### src/rtl/controle_multiciclo.sv
// Multicycle control FSM: sequences fetch/decode/exec/mem/writeback/mult-div/exception and drives datapath strobes.
// FETCH/MEM stretch to MEM_LAT cycles and MULDIV_WAIT to MULDIV_CYCLES using one shared wait counter.
module controle_multiciclo #(
  parameter int MEM_LAT       = 1,
  parameter int MULDIV_CYCLES = 32,
  parameter int CNT_W         = 6
) (
  input  logic       clk,
  input  logic       reset,
  input  logic [5:0] OP,
  input  logic [5:0] funct,
  input  logic       zero,
  input  logic       overflow,
  input  logic       div_zero,
  output logic       pc_write,
  output logic       ir_write,
  output logic       mem_read,
  output logic       mem_write,
  output logic       reg_write,
  output logic       epc_write,
  output logic       muldiv_start,
  output logic       mem_to_reg,
  output logic       reg_dst,
  output logic [1:0] pc_src,
  output logic [1:0] alu_src_b,
  output logic [1:0] alu_op,
  output logic       alu_src_a,
  output logic [1:0] cause,
  output logic [3:0] state_o
);
  typedef enum logic [3:0] {
    S_START = 4'd0, S_FETCH = 4'd1, S_DECODE = 4'd2, S_EXEC = 4'd3,
    S_MEM = 4'd4, S_WB = 4'd5, S_MDW = 4'd6, S_EXC = 4'd7
  } state_t;

  typedef enum logic [3:0] {
    C_RALU, C_MULT, C_DIV, C_ADDI, C_LW, C_SW, C_BEQ, C_J, C_INV
  } cls_t;

  localparam logic [CNT_W-1:0] MEM_LAST = CNT_W'(MEM_LAT - 1);
  localparam logic [CNT_W-1:0] MD_LAST  = CNT_W'(MULDIV_CYCLES - 1);

  state_t           r_state, w_next;
  cls_t             r_cls, w_dec;
  logic [CNT_W-1:0] r_cnt;
  logic [1:0]       r_cause, w_exc_cause;
  logic             w_add_fam;

  always_comb begin
    w_dec = C_INV;
    case (OP)
      6'h00:   w_dec = (funct == 6'h18) ? C_MULT : (funct == 6'h1A) ? C_DIV : C_RALU;
      6'h08:   w_dec = C_ADDI;
      6'h23:   w_dec = C_LW;
      6'h2B:   w_dec = C_SW;
      6'h04:   w_dec = C_BEQ;
      6'h02:   w_dec = C_J;
      default: w_dec = C_INV;
    endcase
  end

  // Only the trapping add/sub functs can raise an overflow exception.
  assign w_add_fam = (funct == 6'h20) || (funct == 6'h22);

  always_ff @(posedge clk or negedge reset) begin
    if (!reset) begin
      r_state <= S_START;
      r_cnt   <= '0;
      r_cls   <= C_INV;
      r_cause <= 2'b00;
    end else begin
      r_state <= w_next;
      r_cnt   <= (w_next == r_state) ? r_cnt + 1'b1 : '0;
      if (r_state == S_DECODE) r_cls <= w_dec;
      if (w_next == S_EXC) r_cause <= w_exc_cause;
    end
  end

  always_comb begin
    w_next      = r_state;
    w_exc_cause = 2'b00;
    case (r_state)
      S_START:  w_next = S_FETCH;
      S_FETCH:  if (r_cnt == MEM_LAST) w_next = S_DECODE;
      S_DECODE: begin
        w_next      = (w_dec == C_INV) ? S_EXC : S_EXEC;
        w_exc_cause = 2'b01;
      end
      S_EXEC: begin
        case (r_cls)
          C_RALU: begin
            w_next      = (w_add_fam && overflow) ? S_EXC : S_WB;
            w_exc_cause = 2'b10;
          end
          C_ADDI: begin
            w_next      = overflow ? S_EXC : S_WB;
            w_exc_cause = 2'b10;
          end
          C_LW, C_SW: w_next = S_MEM;
          C_MULT:     w_next = S_MDW;
          C_DIV: begin
            w_next      = div_zero ? S_EXC : S_MDW;
            w_exc_cause = 2'b11;
          end
          default:    w_next = S_FETCH;
        endcase
      end
      S_MEM:    if (r_cnt == MEM_LAST) w_next = (r_cls == C_LW) ? S_WB : S_FETCH;
      S_WB:     w_next = S_FETCH;
      S_MDW:    if (r_cnt == MD_LAST) w_next = S_FETCH;
      S_EXC:    w_next = S_FETCH;
      default:  w_next = S_START;
    endcase
  end

  always_comb begin
    pc_write     = 1'b0;
    ir_write     = 1'b0;
    mem_read     = 1'b0;
    mem_write    = 1'b0;
    reg_write    = 1'b0;
    epc_write    = 1'b0;
    muldiv_start = 1'b0;
    mem_to_reg   = 1'b0;
    reg_dst      = 1'b0;
    pc_src       = 2'b00;
    alu_src_b    = 2'b00;
    alu_op       = 2'b00;
    alu_src_a    = 1'b0;
    cause        = 2'b00;
    case (r_state)
      S_FETCH: begin
        mem_read = 1'b1;
        if (r_cnt == MEM_LAST) begin
          ir_write  = 1'b1;
          pc_write  = 1'b1;
          alu_src_b = 2'b01;
        end
      end
      S_DECODE: alu_src_b = 2'b11;
      S_EXEC: begin
        case (r_cls)
          C_RALU: begin
            alu_src_a = 1'b1;
            alu_op    = 2'b10;
          end
          C_ADDI, C_LW, C_SW: begin
            alu_src_a = 1'b1;
            alu_src_b = 2'b10;
          end
          C_BEQ: begin
            alu_op   = 2'b01;
            pc_src   = 2'b01;
            pc_write = zero;
          end
          C_J: begin
            pc_src   = 2'b10;
            pc_write = 1'b1;
          end
          C_MULT, C_DIV: muldiv_start = 1'b1;
          default: ;
        endcase
      end
      S_MEM: begin
        mem_read  = (r_cls == C_LW);
        mem_write = (r_cls == C_SW);
      end
      S_WB: begin
        reg_write  = 1'b1;
        mem_to_reg = (r_cls == C_LW);
        reg_dst    = (r_cls == C_RALU);
      end
      S_EXC: begin
        epc_write = 1'b1;
        pc_write  = 1'b1;
        pc_src    = 2'b11;
        cause     = r_cause;
      end
      default: ;
    endcase
  end

  assign state_o = r_state;
endmodule

### config.mk
export PLATFORM = asap7
export DESIGN_NAME = controle_multiciclo
export DESIGN_NICKNAME = d
export VERILOG_FILES = /design/src/rtl/controle_multiciclo.sv
export SDC_FILE = /design/constraint.sdc
export NUM_CORES = 1
export LEC_CHECK = 0
export ABC_AREA = 1
export BUFFER_PORTS_ARGS = -buffer_cell BUFx2_ASAP7_75t_R
export CORE_MARGIN = 0.75
export CORE_UTILIZATION = 56
export CORNER = BC
export DETAILED_ROUTE_END_ITERATION = 7
export PLACE_DENSITY = 0.86
export RECOVER_POWER = 50
export SYNTH_ARGS = -nofsm -noshare
export SYNTH_HDL_FRONTEND = slang
export SYNTH_SLANG_ARGS = --single-unit
### constraint.sdc
# times in ps, capacitances in fF
create_clock -name clk -period 243 [get_ports clk]
set_input_delay 36.45 -clock clk [delete_from_list [all_inputs] [get_ports clk]]
set_output_delay 36.45 -clock clk [all_outputs]
set_load 1 [all_outputs]
==> results of run 1 <==
## per-stage QoR
step / power, mW / setup WS (ps)
2_1_floorplan: 0.746 / 35.3
3_3_place_gp: 0.809 / 26.8
3_5_place_dp: 0.817 / 23.7
4_1_cts: 0.893 / 13.0
5_1_grt: 0.918 / 2.91
6_report: 0.880 / 12.2
## cell usage in the layout, fill, tap and decap left out, drive strengths merged, types with 2 or more instances in the layout
| cell | netlist | routed |
|---|---|---|
| NAND2 | 33 | 33 |
| NOR3 | 9 | 9 |
| AOI21 | 10 | 10 |
| INV | 36 | 36 |
| AND2 | 9 | 9 |
| TIEHI | 1 | 15 |
| BUF | 5 | 46 |
| XOR2 | 6 | 6 |
| OR5 | 2 | 2 |
| AND3 | 9 | 9 |
| DFFASRHQN | 15 | 15 |
| OAI21 | 11 | 11 |
| NOR2 | 42 | 42 |
| AO21 | 8 | 8 |
| NAND3 | 7 | 7 |
## metal layers
metal	global-route usage [%]	part of all wire, %
M4	2.77	8.9
M5	2.91	3.4
M7	0	0
M3	17.5	49
M2	18.9	38
M6	0	0
## worst register-to-register path, delay by kind of cell, from the launching register on
family	cells	stage delay, ps
AND/OR/NAND/NOR	7	113
buffers and inverters	2	46
XOR/XNOR	1	20
flip-flops	1	41
## power breakdown
group | switching [mW] | total, mW | internal (mW)
combinational | 0.429 | 0.660 | 0.231
clock | 0.0310 | 0.0754 | 0.0443
sequential | 0.0274 | 0.145 | 0.118
## logic make-up (layout without fill, tap and decap cells)
logic type,after synthesis,after routing
and+or+nand+nor,113,113
buffers and inverters,41,82
DFF,15,15
AOI/OAI and AO/OA,33,33
xor gates and xnor gates,7,7
other,2,16
## area by class of cell
class / count / area share (%)
well taps: 48 / 4.65
tie cells: 16 / 2.32
flip-flops and latches: 15 / 18.9
inverters: 36 / 6.10
repair buffers: 42 / 10.3
multi-input cells: 153 / 56.2
clock buffers: 4 / 1.50
## registers in the layout, summed over array words and instances (netlist names)
signal,flops
r_cnt,6
r_cls,4
state_o,3
r_cause,2
## final timing paths
kind / startpoint / end / slack [ps]
hold reg to reg: r_cause[1] / r_cause[1] / 39
setup reg to reg: state_o[2] / r_cnt[4] / 12
setup / recovery: state_o[2] / r_cnt[4] / 12
min in group clk: funct[1] / r_cls[0] / 24
hold / removal: reset / state_o[0] / 5
max in group asynchronous: reset / r_cls[3] / 207
==> impl_metrics.csv, run 1 <==
group,metric,value,unit
synth,synth_ff_type,"DFFASRHQNx1",
floorplan,die_h,8.25,um
cts,cts_sinks,15,
cells_and_area,fin_cells,314,
cells_and_area,multiInputGateArea,16.9,um2
cells_and_area,syn_to_final_growth,17.9,%
cts,numCtsBuffers,3,
synth,ys_ff_latch,15,
cells_and_area,fin_util,69.4,%
route,drcViolationCount,0,
place,gp_congestion,0.538,
cts,clkTransAtPathRegs,21,ps
synth,yosysSeqAreaShare,22.3,%
sta,finalSetupViolCount,0,
sta,worstMarginPinSlew,51.2,ps
worst_setup_path,worstSetupPathType,"flip-flop to flip-flop",
cts,hold_buffers,0,
place,place_inst,310,
floorplan,initial_core_util,58.9,%
route,drt-vias-per-instance,5.81,
route,wire_per_inst,1.39,um
cts,cts_setup_buffers,0,
route,ant_nets,0,
cells_and_area,postLayoutCellArea,30.1,um2
sta,max_freq,4330,MHz
synth,netlist.area_leader.share,22.3,%
place,dpl-instance-area,29.8,um2
route,drt-m2-wl,165,um
worst_setup_path,crit_path_top_delay_cell,"DFFASRHQNx1",
sta,setup_tns,0,ps
worst_setup_path,rr_worst_depth,10,
cts,clockBufferDepth,2,
synth,avgSynthCellArea,0.121,um2
floorplan,die_x,8.25,um
synth,synth_common_cells,"NOR2x1, INVx1, NAND2x1",
place,hpwl,385,um
route,drt_iter0_markers,14,
worst_setup_path,path_delay_family,"simple AND/OR/NAND/NOR gates",
cts,htree_levels,1,
cts,clk_latency,33,ps
job,cap_violations,0,
floorplan,rows,24,
cts,root_buffer,"BUFx2",
global_routing,grt_max_degree,16,
worst_setup_path,crit_path_cell_trace,"BUFx2, INVx8, NOR3x2, NAND2x2, NOR2x1, NOR2x1, NAND2x2, XOR2x1, NAND2x2, NOR3x1",
worst_setup_path,cp_max_fo,10,
synth,synthXorXnorAreaFrac,4.45,%
synth,yosysWarnings,1,
route,vias,1823,
worst_setup_path,end_kind,"flip-flop",
global_routing,first_global_vias,1799,
floorplan,ioPinCount,39,
worst_setup_path,max_stage_delay,41,ps
sta,slew_headroom,84.0,%
floorplan,core-area,43.4,um2
floorplan,dieArea,68.1,um2
synth,synth_fa_ha_area_share,0,%
worst_setup_path,cp.required,264,ps
worst_setup_path,worst-path-buf-inv,2,
synth,ys_top_cells_by_area,"DFFASRHQNx1, NOR2x1, NAND2x1, INVx1, NAND2x2",
synth,synth_area,25.5,um2
sta,fin_hold_ws,4.72,ps
cells_and_area,num_antenna_cells,0,
cells_and_area,fin_nets,284,
synth,synth_comb_area_leader,"simple AND/OR/NAND/NOR gates",
worst_setup_path,path_common_cell,"NAND2x2",
hold_path,hp-class,"primary input to asynchronous set/reset pin",
cells_and_area,drive_above_1_share,30.1,%
worst_setup_path,path_depth,10,
route,drt_wl_total,438,um
sta,maxSlewViolCount,0,
cts,cts_tree,"built",
power,vdd_drop_max,5890,uV
route,m4WireLength,39,um
sta,period_share,95.0,%
sta,hold_violations,0,
synth,postSynthCellCount,211,
sta,period_needed,231,ps
synth,synth-simple-area-share,47.3,%
place,portBuffers,37,
power,powerDensity,29200,nW/um2
cells_and_area,seqCellArea,5.69,um2
route,route.m3.wl,216,um
synth,synth_compound_area_share,14.6,%
synth,ys_types,33,
status,run_status,"complete, no violations",
global_routing,track_usage,8.67,%
sta,rsz0062_at_grt,"false",
cts,cts_resized,0,
synth,synth_most_common_cell,"NOR2x1",
power,leakage,16.2,nW
sta,fin_skew,3.04,ps
global_routing,overflow,0,
worst_setup_path,arrival,252,ps
worst_setup_path,start_kind,"flip-flop",
global_routing,grt_pass1_wl,751,um
synth,async_flop_share,100,%
route,firstDrtPassIters,2,
synth,yosys.area.top_type,"DFFASRHQNx1",
cells_and_area,n_fill_cell,259,
(Power assumes the default switching activity.)
==> inputs of run 2 (changes only) <==
Settings changed: CELL_PAD_IN_SITES_DETAIL_PLACEMENT from default to 1, CELL_PAD_IN_SITES_GLOBAL_PLACEMENT from default to 1, CORE_UTILIZATION 56 to 43, PLACE_DENSITY 0.86 to 0.85.
==> run 2 against run 1 <==
  * Flip-flop and latch count unchanged
  * Core utilization shrank 17 points
  * Worst hold slack better by 2.3 ps
  * Largest power group unchanged
  * Combinational power up 0.9%
  * Routed wire length increased by 13%
  * Sequential power is essentially flat
  * Via count rose by 2.8%
==> impl_metrics.csv, run 2 (synthesized netlist as in run 1, its figures left out) <==
group,metric,value,unit
cts,hold_buffers,0,
global_routing,grt_pass1_wl,815,um
place,portBuffers,37,
cells_and_area,largest_reg_flops,6,
cts,cts_setup_buffers,0,
cells_and_area,drive_above_1_share,30.3,%
cells_and_area,n_fill_cell,456,
worst_setup_path,cp.required,207,ps
power,powerDensity,29200,nW/um2
route,ant_nets,0,
route,firstDrtPassIters,4,
worst_setup_path,r2r-start,"state_o[2]",
sta,period_needed,233,ps
route,drt-vias-per-instance,5.80,
place,gp_congestion,0.566,
worst_setup_path,start_kind,"flip-flop",
worst_setup_path,crit_path_cell_trace,"INVx1, NOR2x1, AND2x2, AO221x1, AO21x1, BUFx2",
sta,slew_headroom,83.6,%
global_routing,grt_use_m4,1.48,%
cells_and_area,fin_cells,323,
sta,setup_ws,10.2,ps
cells_and_area,final_cell_mix,"BUFx2, NOR2x1, INVx1, NAND2x1",
sta,period_share,95.8,%
sta,finalSetupViolCount,0,
sta,worstMarginPinSlew,52.6,ps
status,run_status,"complete, no violations",
cts,cts_tree,"built",
worst_setup_path,r2r_slack,12,ps
power,power_frac_clock,8.5,%
floorplan,die_x,9.21,um
cells_and_area,syn_to_final_growth,19.3,%
cts,cts_sinks,15,
power,leakage,16.4,nW
floorplan,rows,28,
cts,clockBufferDepth,2,
worst_setup_path,cp_max_fo,4,
place,hpwl,439,um
global_routing,overflow,0,
cts,root_buffer,"BUFx2",
worst_setup_path,crit_path_top_delay_cell,"DFFASRHQNx1",
cells_and_area,num_antenna_cells,0,
worst_setup_path,arrival,196,ps
worst_setup_path,end_kind,"output pin",
cells_and_area,final_common_cell,"BUFx2",
place,dp_slack,20.6,ps
floorplan,initial_core_util,44.1,%
route,drt_wl_total,495,um
global_routing,grt_util_m2,16.6,%
route,drcViolationCount,0,
floorplan,dieArea,84.8,um2
worst_setup_path,rr_worst_depth,10,
cells_and_area,top_register,"r_cnt",
sta,setup_tns,0,ps
place,place_inst,319,
job,cap_violations,0,
worst_setup_path,worstSetupStartpoint,"r_cls[0]",
worst_setup_path,critical_path.endpoint,"pc_write",
route,wire_per_inst,1.53,um
sta,maxSlewViolCount,0,
route,drt_iter0_markers,15,
sta,max_freq,4290,MHz
power,pwr-share-seq,16.6,%
global_routing,grt_max_degree,16,
floorplan,ioPinCount,39,
cells_and_area,postLayoutCellArea,30.5,um2
cts,clkTransAtPathRegs,20,ps
route,vias,1874,
cts,clk_latency,32,ps
global_routing,track_usage,7.41,%
floorplan,die_h,9.21,um
worst_setup_path,max_stage_delay,59,ps
worst_setup_path,worstSetupPathType,"flip-flop to output pin",
cells_and_area,fin_nets,285,
global_routing,grt-busiest-layer,"M2",
hold_path,hp-class,"primary input to asynchronous set/reset pin",
cts,htree_levels,1,
power,p_int,0.395,mW
sta,rsz0062_at_grt,"false",
power,power.switching,0.494,mW
global_routing,first_global_vias,1846,
floorplan,core-area,58.0,um2
power,vdd_drop_max,6980,uV
cts,cts_resized,0,
power,switching_share,55.5,%
global_routing,m3_usage,14.9,%
cts,numCtsBuffers,3,
place,dpl-instance-area,30.1,um2
sta,fin_skew,2.20,ps
worst_setup_path,reg2reg_to,"r_cnt[0]",
sta,hold_violations,0,
power,power_frac_comb,74.9,%
==> run 2: how the worst min path moves through the flow <==
stage,startpoint,endpoint,slack (ps),depth (start not counted)
2_1_floorplan,reset,r_cls[3],11,0
3_3_place_gp,r_cause[1],r_cause[1],39,1
3_5_place_dp,r_cause[1],r_cause[1],40,1
4_1_cts,reset,r_cnt[2],7,1
5_1_grt,reset,r_cnt[3],6,1
6_report,reset,r_cnt[3],7,1
==> run 2: area by class of cell <==
cell class / instances / area [um2] / area share, %
multi-input cells: 153 / 16.9 / 55.4
flip-flops and latches: 15 / 5.69 / 18.7
repair buffers: 43 / 3.18 / 10.4
inverters: 36 / 1.94 / 6.36
well taps: 56 / 1.63 / 5.36
tie cells: 16 / 0.700 / 2.30
clock buffers: 4 / 0.452 / 1.48
==> run 2: per-stage QoR <==
stage	utilization [%]	hold slack, ps	total power [mW]
after global placement	52.0	39.3	0.817
after floorplan	-	10.7	0.746
final	52.6	7.01	0.889
after CTS	52.7	7.02	0.900
after global routing	52.6	6.09	0.927
after detailed placement	52.0	40.0	0.826
==> run 2: layer usage <==
layer / vias up / wire (um) / part of all wire, %
M6: 0 / 0 / 0
M5: 0 / 17 / 3.4
M3: 81 / 239 / 48
M1: 755 / - / -
M4: 20 / 35 / 7.1
M2: 1018 / 203 / 41
M7: - / 0 / 0
==> run 2: power groups by stage <==
| stage | logic (mW) | clock network (mW) | registers [mW] |
|---|---|---|---|
| after global placement | 0.668 | 0 | 0.149 |
| after detailed placement | 0.675 | 0 | 0.151 |
| after floorplan | 0.596 | 0 | 0.150 |
| after global routing | 0.699 | 0.0788 | 0.149 |
| after CTS | 0.677 | 0.0758 | 0.148 |
| final | 0.666 | 0.0751 | 0.148 |
==> run 2: critical path, delay by kind of cell (launching register included) <==
kind                   cells  cell delay, ps
flip-flops                 1              59
AND/OR/NAND/NOR            2              32
buffers and inverters      2              35
AO/OA/AOI/OAI              2              38
